$ cat src/rtl/clock_time_core_if.sv
// rtl/clock_time_core_if.sv - tick/button inputs and segment outputs of clock_time_core
//
// Signals:
//   tick_1hz       1-cycle pulse once per second
//   tick_blink     1-cycle pulse that toggles the blink phase
//   btn_mode       debounced pulse, advances the set-mode FSM
//   btn_up         debounced pulse, increments the selected field
//   seg_data_array 48-bit registered segment bytes, digit0 in [7:0]
//   set_active     registered, high while the FSM is in a set state
// master = stimulus source / consumer side, slave = clock_time_core.
interface clock_time_core_if;
    logic        tick_1hz;
    logic        tick_blink;
    logic        btn_mode;
    logic        btn_up;
    logic [47:0] seg_data_array;
    logic        set_active;

    modport master (
        output tick_1hz, tick_blink, btn_mode, btn_up,
        input  seg_data_array, set_active
    );

    modport slave (
        input  tick_1hz, tick_blink, btn_mode, btn_up,
        output seg_data_array, set_active
    );
endinterface

$ cat src/rtl/clock_time_core.sv
// rtl/clock_time_core.sv - BCD HH:MM:SS keeper with set-mode FSM and 7-segment encoder
//
// Ports:
//   clk  system clock
//   rst  asynchronous, active-high reset
//   bus  clock_time_core_if.slave: tick_1hz, tick_blink, btn_mode, btn_up in;
//        seg_data_array (digit5 = hours tens ... digit0 = seconds ones), set_active out
// Parameters: INIT_HOUR/INIT_MIN/INIT_SEC reset time (decimal), SEG_ACTIVE_LOW inverts
// every segment bit including blank and reset values.
module clock_time_core #(
    parameter int INIT_HOUR      = 12,
    parameter int INIT_MIN       = 0,
    parameter int INIT_SEC       = 0,
    parameter int SEG_ACTIVE_LOW = 0
) (
    input  logic             clk,
    input  logic             rst,
    clock_time_core_if.slave bus
);
    localparam logic [3:0] INIT_HT = 4'(INIT_HOUR / 10);
    localparam logic [3:0] INIT_HO = 4'(INIT_HOUR % 10);
    localparam logic [3:0] INIT_MT = 4'(INIT_MIN / 10);
    localparam logic [3:0] INIT_MO = 4'(INIT_MIN % 10);
    localparam logic [3:0] INIT_ST = 4'(INIT_SEC / 10);
    localparam logic [3:0] INIT_SO = 4'(INIT_SEC % 10);
    localparam logic [47:0] SEG_INV = (SEG_ACTIVE_LOW != 0) ? {48{1'b1}} : 48'h0;

    typedef enum logic [1:0] {
        RUN   = 2'd0,
        SET_H = 2'd1,
        SET_M = 2'd2,
        SET_S = 2'd3
    } state_t;

    state_t      state;
    logic [3:0]  hr_t, hr_o, mn_t, mn_o, sc_t, sc_o;
    logic        blink;
    logic [47:0] seg_q;
    logic        set_active_q;

    // Returns {carry, tens, ones} for a 00..59 BCD field.
    function automatic logic [8:0] inc60(input logic [3:0] t, input logic [3:0] o);
        if (o != 4'd9) return {1'b0, t, o + 4'd1};
        if (t != 4'd5) return {1'b0, t + 4'd1, 4'd0};
        return {1'b1, 4'd0, 4'd0};
    endfunction

    // Returns {tens, ones} for a 00..23 BCD hour field.
    function automatic logic [7:0] inc24(input logic [3:0] t, input logic [3:0] o);
        if (t == 4'd2 && o == 4'd3) return 8'h00;
        if (o == 4'd9) return {t + 4'd1, 4'd0};
        return {t, o + 4'd1};
    endfunction

    // Segment byte {dp,g,f,e,d,c,b,a}, active-high.
    function automatic logic [7:0] seg7(input logic [3:0] d);
        case (d)
            4'd0:    return 8'h3F;
            4'd1:    return 8'h06;
            4'd2:    return 8'h5B;
            4'd3:    return 8'h4F;
            4'd4:    return 8'h66;
            4'd5:    return 8'h6D;
            4'd6:    return 8'h7D;
            4'd7:    return 8'h07;
            4'd8:    return 8'h7F;
            4'd9:    return 8'h6F;
            default: return 8'h00;
        endcase
    endfunction

    logic [8:0]       sec_inc, min_inc;
    logic [7:0]       hr_inc;
    logic [5:0][7:0]  dig;
    logic [47:0]      seg_next;

    assign sec_inc = inc60(sc_t, sc_o);
    assign min_inc = inc60(mn_t, mn_o);
    assign hr_inc  = inc24(hr_t, hr_o);

    always_comb begin
        dig[0] = seg7(sc_o);
        dig[1] = seg7(sc_t);
        dig[2] = seg7(mn_o) | 8'h80;
        dig[3] = seg7(mn_t);
        dig[4] = seg7(hr_o) | 8'h80;
        dig[5] = seg7(hr_t);
        if (blink) begin
            case (state)
                SET_H: begin dig[5] = 8'h00; dig[4] = 8'h00; end
                SET_M: begin dig[3] = 8'h00; dig[2] = 8'h00; end
                SET_S: begin dig[1] = 8'h00; dig[0] = 8'h00; end
                default: ;
            endcase
        end
        seg_next = dig ^ SEG_INV;
    end

    always_ff @(posedge clk or posedge rst) begin
        if (rst) begin
            state        <= RUN;
            hr_t         <= INIT_HT;
            hr_o         <= INIT_HO;
            mn_t         <= INIT_MT;
            mn_o         <= INIT_MO;
            sc_t         <= INIT_ST;
            sc_o         <= INIT_SO;
            blink        <= 1'b0;
            seg_q        <= SEG_INV;
            set_active_q <= 1'b0;
        end else begin
            seg_q        <= seg_next;
            set_active_q <= (state != RUN);

            // Any mode change restarts the blink so the new field shows at once.
            if (bus.btn_mode) begin
                blink <= 1'b0;
                case (state)
                    RUN:     state <= SET_H;
                    SET_H:   state <= SET_M;
                    SET_M:   state <= SET_S;
                    default: state <= RUN;
                endcase
            end else if (bus.tick_blink) begin
                blink <= ~blink;
            end

            // Time update uses the pre-transition state; btn_mode suppresses btn_up.
            case (state)
                RUN: begin
                    if (bus.tick_1hz) begin
                        {sc_t, sc_o} <= sec_inc[7:0];
                        if (sec_inc[8]) begin
                            {mn_t, mn_o} <= min_inc[7:0];
                            if (min_inc[8]) {hr_t, hr_o} <= hr_inc;
                        end
                    end
                end
                SET_H:   if (bus.btn_up && !bus.btn_mode) {hr_t, hr_o} <= hr_inc;
                SET_M:   if (bus.btn_up && !bus.btn_mode) {mn_t, mn_o} <= min_inc[7:0];
                default: if (bus.btn_up && !bus.btn_mode) {sc_t, sc_o} <= sec_inc[7:0];
            endcase
        end
    end

    assign bus.seg_data_array = seg_q;
    assign bus.set_active     = set_active_q;
endmodule

$ cat src/flat_wrapper.sv
// flat-port wrapper written by rule: the top's interface ports become plain ports
module clock_time_core_flat 
#(
    parameter int INIT_HOUR      = 12,
    parameter int INIT_MIN       = 0,
    parameter int INIT_SEC       = 0,
    parameter int SEG_ACTIVE_LOW = 0
)
  (clk, rst, bus_tick_1hz, bus_tick_blink, bus_btn_mode, bus_btn_up, bus_seg_data_array, bus_set_active);
  clock_time_core_if bus_i ();
  input  logic clk;
  input  logic rst;
  input wire logic [$bits(bus_i.tick_1hz)-1:0] bus_tick_1hz;
  input wire logic [$bits(bus_i.tick_blink)-1:0] bus_tick_blink;
  input wire logic [$bits(bus_i.btn_mode)-1:0] bus_btn_mode;
  input wire logic [$bits(bus_i.btn_up)-1:0] bus_btn_up;
  output wire logic [$bits(bus_i.seg_data_array)-1:0] bus_seg_data_array;
  output wire logic [$bits(bus_i.set_active)-1:0] bus_set_active;
  assign bus_i.tick_1hz = bus_tick_1hz;
  assign bus_i.tick_blink = bus_tick_blink;
  assign bus_i.btn_mode = bus_btn_mode;
  assign bus_i.btn_up = bus_btn_up;
  assign bus_seg_data_array = bus_i.seg_data_array;
  assign bus_set_active = bus_i.set_active;
  clock_time_core #(.INIT_HOUR(INIT_HOUR), .INIT_MIN(INIT_MIN), .INIT_SEC(INIT_SEC), .SEG_ACTIVE_LOW(SEG_ACTIVE_LOW)) u_core (.clk(clk), .rst(rst), .bus(bus_i));
endmodule
$ cat config.mk
export PLATFORM = asap7
export DESIGN_NAME = clock_time_core_flat
export DESIGN_NICKNAME = d
export VERILOG_FILES = /design/src/rtl/clock_time_core_if.sv /design/src/rtl/clock_time_core.sv /design/src/flat_wrapper.sv
export SDC_FILE = /design/constraint.sdc
export NUM_CORES = 1
export LEC_CHECK = 0
export BUFFER_PORTS_ARGS = -buffer_cell BUFx4_ASAP7_75t_R
export CAP_MARGIN = 20
export CELL_PAD_IN_SITES_DETAIL_PLACEMENT = 1
export CELL_PAD_IN_SITES_GLOBAL_PLACEMENT = 1
export CORE_ASPECT_RATIO = 1.4
export CORE_MARGIN = 1
export CORE_UTILIZATION = 47
export CORNER = TC
export DETAILED_ROUTE_END_ITERATION = 10
export PLACE_DENSITY_LB_ADDON = 0.1
export REMOVE_ABC_BUFFERS = 1
export SYNTH_ARGS = -nofsm -noshare
export SYNTH_HDL_FRONTEND = slang
export SYNTH_SLANG_ARGS = --single-unit
export TNS_END_PERCENT = 30
$ cat constraint.sdc
# times in ps, capacitances in fF
create_clock -name clk -period 450 [get_ports clk]
set_input_delay 90 -clock clk [delete_from_list [all_inputs] [get_ports clk]]
set_output_delay 90 -clock clk [all_outputs]
set_load 0.5 [all_outputs]
==> impl_metrics.toml, run 1 <==
[critical_path]
r2r_cells = 5
worst_r2r_endpoint = "u_core.mn_t[2]$_DFFE_PP0P_"
worstSetupPathType = "flip-flop to flip-flop"
critPathRequiredTime_ps = 507
r2r_slack_ps = 137
critPathMaxFanout = 13
regToRegStartpoint = "u_core.sc_o[1]$_DFFE_PP0P_"
cp-endpoint = "u_core.mn_t[2]$_DFFE_PP0P_"
startpoint = "u_core.sc_o[1]$_DFFE_PP0P_"
arrival_ps = 370
critPathLaunchType = "flip-flop"
end_kind = "flip-flop"

[drt]
viasPerCell = 5.98
vias = 3680
first_iter_violations = 69
postRouteAntennaNets = 0
first_pass_iters = 3
routed_wl_um = 1010
post-route-drc-count = 0
wire_per_inst_um = 1.65

[synthesis]
ys.warnings.count = 1
synth_top_cells_by_area = "DFFASRHQNx1 48%, INVx1 5.9%, OA21x2 5.7%"
synthArstFlopShare = 1.00
yosys.cell_count.top_type = "INVx1"
netlist_area_um2 = 57.3
synth_commonest_cells = "77 x INVx1, 72 x DFFASRHQNx1, 32 x OA21x2"
synth.distinct_cells = 38
netlist_instances = 407
synth-seq-cells = 72
yosys_most_used_dff = "DFFASRHQNx1"
synth_top_cell_area_share = 0.477
synth_area_leader_cell = "DFFASRHQNx1"
syn_avg_cell_area_um2 = 0.141
yosysSeqAreaShare = 0.477

[placement]
place_hpwl_um = 765
post-place-cells = 599
routabilityCongestion = 0.548
io_buffers = 50

[floorplanning]
dieArea_um2 = 171
boundaryPins = 55
initial_core_util = 0.476
die-height_um = 15.1
num_rows = 48
die_w_um = 11.3
fp.coreArea_um2 = 120

[cts]
post-cts-setup-buffers = 0
htreeDepth = 3
cts_made_buffers = 9
holdBufCountCts = 0
clockBufferDepth = 2
clk_pin_slew_ps = 22
cts_tree = "built"
root_buffer = "BUFx4"
clk_latency_ps = 63
cts-resized-gates = 0
cts_sinks = 72

[global_route]
grt_pass1_wl_um = 1700
grt_pass1_vias = 3626
grt_overflow = 0
grt_use_total = 0.0776
grt_max_degree = 41

[sta]
rsz0062_at_grt = "no"
tightest_slew_ps = 175
min_period_ps = 313
fmax_mhz = 3200
clock_skew_ps = 4.56
fin_tns_setup_ps = 0
drv_slew = 0
relSlewSlack = 0.452
post-route-period-util = 0.695
setup_viol = 0
hold_viol = 0

[power]
cellLeakagePower_nw = 48.3
power_density_nw_per_um2 = 13500
vdd_drop_max_v = 0.00288

[final_layout]
syn2layout_area_growth_pct = 18.9
diodes = 0
nFillCells = 856
layout-drive-gt1-share = 0.337
finalNetCount = 520
stdcell_count = 615

[status]
status = "finished clean"

[job]
drv_cap = 0

[worst_hold_path]
min_path_type = "primary input to flip-flop"
[worst max-delay path, cell delays in order (launching register included)]
cell         delay, ps
DFFASRHQNx1        104
INVx1               33
OR5x1               51
OA21x2              42
OR4x1               43
AO32x1              31
[state kept, by name, summed over array words and instances (netlist names)]
register and count:
u_core.hr_o 4, u_core.sc_t 4, u_core.state 2, u_core.sc_o 4
u_core.blink 1, u_core.bus.set_active 1, u_core.hr_t 4, u_core.bus.seg_data_array 44
u_core.mn_o 4, u_core.mn_t 4
[cell type report]
cell class,instances,area (um2),share of cell area
Timing Repair Buffer,51,5.25,0.0771
Inverter,80,3.57,0.0525
Tap cell,96,2.80,0.0411
Sequential cell,72,27.3,0.401
Multi-Input combinational cell,224,23.8,0.349
Clock buffer,16,2.06,0.0302
Tie cell,76,3.32,0.0488
[cells in the final DEF, fill, tap and decap left out, types with 3 or more instances in the layout]
master	instances
DFFASRHQNx1	72
AO21x1	21
OR4x1	8
NOR2x1	12
INVx2	3
NAND2x1	6
OA21x2	32
XOR2x2	4
OR5x1	3
XNOR2x2	12
OR3x1	19
AND4x1	3
AO221x1	3
TIELOx1	4
AND3x1	17
AO22x1	7
AND2x2	29
TIEHIx1	72
INVx1	76
BUFx10	4
AOI21x1	7
OA211x2	20
OAI21x1	6
BUFx4	59
[worst min-delay path by stage]
stage | start | to | slack (ps) | depth (start not counted)
final | bus_btn_mode | u_core.state[0]$_DFFE_PP0P_ | 62 | 2
after global routing | bus_btn_mode | u_core.state[0]$_DFFE_PP0P_ | 59 | 2
after CTS | bus_btn_mode | u_core.state[0]$_DFFE_PP0P_ | 61 | 2
after detailed placement | u_core.mn_t[1]$_DFFE_PP0P_ | u_core.mn_t[1]$_DFFE_PP0P_ | 79 | 1
after global placement | u_core.mn_t[1]$_DFFE_PP0P_ | u_core.mn_t[1]$_DFFE_PP0P_ | 79 | 1
after floorplan | u_core.mn_t[1]$_DFFE_PP0P_ | u_core.mn_t[1]$_DFFE_PP0P_ | 74 | 1
[per-stage QoR]
step	instance area (um2)	hold slack, ps	util	setup slack (ps)	power, mW
finish	68.1	62.2	0.566	137	0.917
floorplan	58.0	74.1	-	82.9	0.659
global route	68.1	58.6	0.566	125	0.956
detailed placement	66.0	79.1	0.548	141	0.778
CTS	68.1	61.0	0.566	138	0.924
global placement	66.0	79.0	0.548	144	0.771
[report_power, final]
group	internal (mW)	switching, mW
Sequential	0.272	0.0857
Clock	0.0845	0.0631
Combinational	0.249	0.163
[kinds of logic (layout without fill, tap and decap cells)]
| family | Yosys count | after routing | synth area share |
|---|---|---|---|
| fa+ha+maj | 2 | 2 | 0.00458 |
| xor+xnor | 18 | 18 | 0.0509 |
| compound gates | 102 | 102 | 0.196 |
| other cells | 2 | 76 | 0.00153 |
| simple gates | 102 | 102 | 0.164 |
| flops | 72 | 72 | 0.477 |
| buf+inv | 109 | 147 | 0.106 |
[routing by layer]
metal  wire length, um  vias up  global-route usage
M7                   0        -                   0
M6                   0        0                   0
M5                  30        0              0.0257
M4                  75       37              0.0249
M3                 564      146               0.170
M2                 342     2034               0.156
M1                   -     1463                   -
Power figures use the tool's default switching activity.
==> run 2, diff against run 1 <==
Settings changed: CORE_UTILIZATION 47 to 43.
Clock period 450 ps to 280 ps, I/O delays scaled along.
==> run 2 against run 1 <==
Final area rose by 3.4%. Via count rose by 4.5%. Combinational power rose by 97%. Critical path type unchanged. Largest cell class unchanged.
==> impl_metrics.toml, run 2 (synthesis results as in run 1) <==
[critical_path]
cpPeakStageDelay_ps = 78
end_kind = "flip-flop"
worstSetupPathType = "flip-flop to flip-flop"
path_buf_inv = 0
arrival_ps = 320
r2r_cells = 5
critPathLaunchType = "flip-flop"
critPathRequiredTime_ps = 336
startpoint = "u_core.state[1]$_DFFE_PP0P_"
crit_family = "simple AND/OR/NAND/NOR gates"
critPathMaxFanout = 11
cpMaxStageDelayCell = "DFFASRHQNx1"
r2r_slack_ps = 16
worst_r2r_endpoint = "u_core.mn_t[2]$_DFFE_PP0P_"
regToRegStartpoint = "u_core.state[1]$_DFFE_PP0P_"
path_cells = "NAND2x2, OR5x1, OA21x2, OR4x1, AO32x1"

[power]
pwr-share-clk = 0.127
vdd_drop_max_v = 0.00467
switchingPower_uw = 523
p_int_uw = 971
switching_share = 0.350
seqPwrFrac = 0.329
cellLeakagePower_nw = 51.8
pwr-share-comb = 0.544
power_density_nw_per_um2 = 21200

[global_route]
grt_max_degree = 43
grt_overflow = 0
grt_pass1_vias = 3853
grt_use_total = 0.0745
grt_pass1_wl_um = 1790

[floorplanning]
num_rows = 50
initial_core_util = 0.436
die_w_um = 11.8
fp.coreArea_um2 = 131
boundaryPins = 55
die-height_um = 15.7
dieArea_um2 = 184

[final_layout]
final_cell_mix = "76 x INVx1, 72 x DFFASRHQNx1, 72 x TIEHIx1"
layout-drive-gt1-share = 0.375
syn2layout_area_growth_pct = 23.0
final_common_cell = "INVx1"
stdcell_count = 650
nFillCells = 950
diodes = 0
finalNetCount = 551
largest_reg_flops = 44

[cts]
root_buffer = "BUFx4"
cts-resized-gates = 0
clockBufferDepth = 2
clk_latency_ps = 63
htreeDepth = 3
holdBufCountCts = 0
cts_tree = "built"
cts_sinks = 72
post-cts-setup-buffers = 0
clk_pin_slew_ps = 22
cts_made_buffers = 9

[sta]
fmax_mhz = 3780
setup_viol = 0
rsz0062_at_grt = "no"
drv_slew = 0
fin_ws_ps = 15.5
tightest_slew_ps = 77.6
relSlewSlack = 0.757
post-route-period-util = 0.945
min_period_ps = 264
clock_skew_ps = 4.57
hold_viol = 0

[drt]
dr_wl_m3_um = 611
postRouteAntennaNets = 0
wire_per_inst_um = 1.64
wl_m4_um = 65
wl_m2_um = 360
viasPerCell = 5.92
first_iter_violations = 97
routed_wl_um = 1070
first_pass_iters = 3
post-route-drc-count = 0
vias = 3847

[placement]
place_ws_ps = 13.2
place_hpwl_um = 844
routabilityCongestion = 0.564
io_buffers = 50
post-place-cells = 634

[job]
drv_cap = 0

[status]
status = "finished clean"

[worst_hold_path]
min_path_type = "primary input to asynchronous set/reset pin"
run 2: cell types whose count changed in the layout (fill, tap and decap cells not counted), sizes merged:
cell / before / now
BUF: 67 / 93
INV: 80 / 85
run 2: power groups by stage:
stage               Sequential [mW]  Combinational (mW)  Clock, mW
floorplan                     0.564               0.495          0
global placement              0.499               0.808          0
detailed placement            0.502               0.817          0
CTS                           0.493               0.820      0.193
global route                  0.499               0.856      0.202
finish                        0.491               0.813      0.189
run 2: how the worst max path moves through the flow:
stage / to / slack, ps / cells after the start
after floorplan: u_core.hr_o[1]$_DFFE_PP1P_ / -53 / 1
after global placement: u_core.mn_t[2]$_DFFE_PP0P_ / 17 / 6
after detailed placement: u_core.mn_t[3]$_DFFE_PP0P_ / 13 / 6
after CTS: u_core.mn_t[2]$_DFFE_PP0P_ / 14 / 5
after global routing: u_core.mn_t[2]$_DFFE_PP0P_ / 8 / 5
final: u_core.mn_t[2]$_DFFE_PP0P_ / 16 / 5
run 2: cell type report:
cell class	count	area, um2	share of cell area
clock inverters	5	0.365	0.00518
multi-input cells	224	23.8	0.338
inverters	80	3.57	0.0507
well taps	100	2.92	0.0414
flip-flops and latches	72	27.3	0.388
repair buffers	82	7.96	0.113
clock buffers	11	1.20	0.0170
tie cells	76	3.32	0.0472
run 2: per-layer routing:
metal,track usage,vias up,part of all wire
M3,0.174,112,0.57
M1,-,1526,-
M7,0,-,0
M6,0,0,0
M4,0.0251,38,0.061
M5,0.0217,0,0.030
M2,0.139,2171,0.34
run 2: through the flow:
| step | utilization | setup TNS, ps | cell area (um2) | hold slack (ps) | power, mW |
|---|---|---|---|---|---|
| detailed placement | 0.525 | 0 | 68.8 | 70.7 | 1.32 |
| CTS | 0.537 | 0 | 70.4 | 3.91 | 1.51 |
| finish | 0.537 | 0 | 70.4 | 5.57 | 1.49 |
| global route | 0.537 | 0 | 70.4 | 2.42 | 1.56 |
| global placement | 0.525 | 0 | 68.8 | 67.0 | 1.31 |
| floorplan | - | -151 | 58.0 | 69.3 | 1.06 |
==> run 3, diff against run 2 <==
Settings changed: PLACE_DENSITY_LB_ADDON 0.1 to 0.08, SKIP_CTS_REPAIR_TIMING from default to 1.
==> run 3 against run 2 <==
Core utilization rose by 0.089 points. Combinational power about the same. Wire length increased by 0.84%. Die area unchanged. Critical endpoint is now u_core.sc_t[2]$_DFFE_PP0P_. Largest power group unchanged.
==> impl_metrics.toml, run 3 (synthesis results as in run 1) <==
[sta]
min_period_ps = 269
fin_ws_ps = 11.0
drv_slew = 0
setup_viol = 0
post-route-period-util = 0.961
clock_skew_ps = 4.37
tightest_slew_ps = 87.8
rsz0062_at_grt = "no"
fmax_mhz = 3720
relSlewSlack = 0.726
hold_viol = 0

[floorplanning]
initial_core_util = 0.436
fp.coreArea_um2 = 131
boundaryPins = 55
dieArea_um2 = 184
die-height_um = 15.7
num_rows = 50
die_w_um = 11.8

[global_route]
grt_use_total = 0.0747
grt_overflow = 0
grt_max_degree = 43
grt_pass1_vias = 3780
grt_pass1_wl_um = 1770

[final_layout]
final_common_cell = "INVx1"
largest_reg_flops = 44
finalNetCount = 548
diodes = 0
final_cell_mix = "76 x INVx1, 72 x DFFASRHQNx1, 72 x TIEHIx1"
syn2layout_area_growth_pct = 23.2
layout-drive-gt1-share = 0.371
nFillCells = 957

[power]
switchingPower_uw = 522
cellLeakagePower_nw = 52.0
switching_share = 0.342
p_int_mw = 1.00
vdd_drop_max_v = 0.00575
p_total_mw = 1.52
pwr-share-comb = 0.532
pwr-share-clk = 0.148
power_density_nw_per_um2 = 21600
seqPwrFrac = 0.320

[critical_path]
critPathMaxFanout = 8
path_cells = "BUFx3, INVx1, AND4x1, OA211x2, AND3x1, AO21x1"
cpMaxStageDelayCell = "DFFASRHQNx1"
startpoint = "u_core.state[1]$_DFFE_PP0P_"
critPathRequiredTime_ps = 326
end_kind = "flip-flop"
regToRegStartpoint = "u_core.state[1]$_DFFE_PP0P_"
worst_r2r_endpoint = "u_core.sc_t[2]$_DFFE_PP0P_"
worstSetupPathType = "flip-flop to flip-flop"
cpPeakStageDelay_ps = 73
r2r_cells = 6
cp-endpoint = "u_core.sc_t[2]$_DFFE_PP0P_"
arrival_ps = 315
critPathLaunchType = "flip-flop"
r2r_slack_ps = 11

[drt]
vias = 3940
wire_per_inst_um = 1.67
postRouteAntennaNets = 0
routed_wl_um = 1080
viasPerCell = 6.09
first_pass_iters = 3
post-route-drc-count = 0
first_iter_violations = 107

[cts]
cts_tree = "built"
clk_pin_slew_ps = 22
cts_sinks = 72
clockBufferDepth = 2
htreeDepth = 3
clk_latency_ps = 63
cts_made_buffers = 9
root_buffer = "BUFx4"

[placement]
routabilityCongestion = 0.577
place_ws_ps = 15.8
place_hpwl_um = 846
io_buffers = 50

[status]
status = "finished clean"

[job]
drv_cap = 0

[worst_hold_path]
min_path_type = "primary input to asynchronous set/reset pin"
==> run 3: changes by cell type in the layout (fill, tap and decap cells not counted) <==
cell    before  now
INVx4        0    1
BUFx2        1    0
BUFx10       1    3
BUFx3       31   28
INVx3        6    3
BUFx8        0    1
==> run 3: layout make-up <==
type,count,area [um2],area share
multi-input cells,224,23.8,0.337
flip-flops and latches,72,27.3,0.387
tie cells,76,3.32,0.0471
repair buffers,79,7.70,0.109
clock inverters,3,0.233,0.00331
clock buffers,13,1.71,0.0242
inverters,80,3.57,0.0507
well taps,100,2.92,0.0413
==> run 3: worst min-delay path by stage <==
stage                                      startpoint                              end  cells past startpoint
after floorplan                          bus_btn_mode      u_core.state[0]$_DFFE_PP0P_                      1
after global placement    u_core.state[1]$_DFFE_PP0P_  u_core.bus.set_active$_DFF_PP0_                      1
after detailed placement  u_core.state[1]$_DFFE_PP0P_  u_core.bus.set_active$_DFF_PP0_                      1
after CTS                                         rst       u_core.hr_t[3]$_DFFE_PP0P_                      2
after global routing                              rst       u_core.hr_t[3]$_DFFE_PP0P_                      2
final                                             rst       u_core.hr_t[3]$_DFFE_PP0P_                      2
==> run 3: critical path, delay by kind of cell, from the launching register on <==
kind | cells | cell delay [ps]
AND/OR/NAND/NOR | 2 | 69
buffers and inverters | 2 | 49
AO/OA/AOI/OAI | 2 | 60
flip-flops | 1 | 73
==> run 3: stage by stage <==
step	std cells	setup TNS (ps)	cell area (um2)	util	hold WS (ps)
final	647	0	70.5	0.537	3.65
after global routing	647	0	70.5	0.537	1.43
after CTS	647	0	70.5	0.537	3.10
after detailed placement	631	0	68.6	0.523	61.3
after global placement	631	0	68.6	0.523	59.5
after floorplan	452	-151	58.0	-	69.3
==> run 3: metal layers <==
metal	vias to the layer above	global-route usage	routed length, um
M1	1520	-	-
M2	2213	0.141	368
M3	156	0.168	594
M4	51	0.0251	69
M5	0	0.0279	45
M6	0	0	0
M7	-	0	0
==> run 3: power by group through the flow <==
stage	Clock (mW)	Sequential (mW)	Combinational, mW
6_report	0.226	0.488	0.811
5_1_grt	0.239	0.495	0.854
4_1_cts	0.229	0.490	0.819
3_5_place_dp	0	0.499	0.816
3_3_place_gp	0	0.496	0.807
2_1_floorplan	0	0.564	0.495
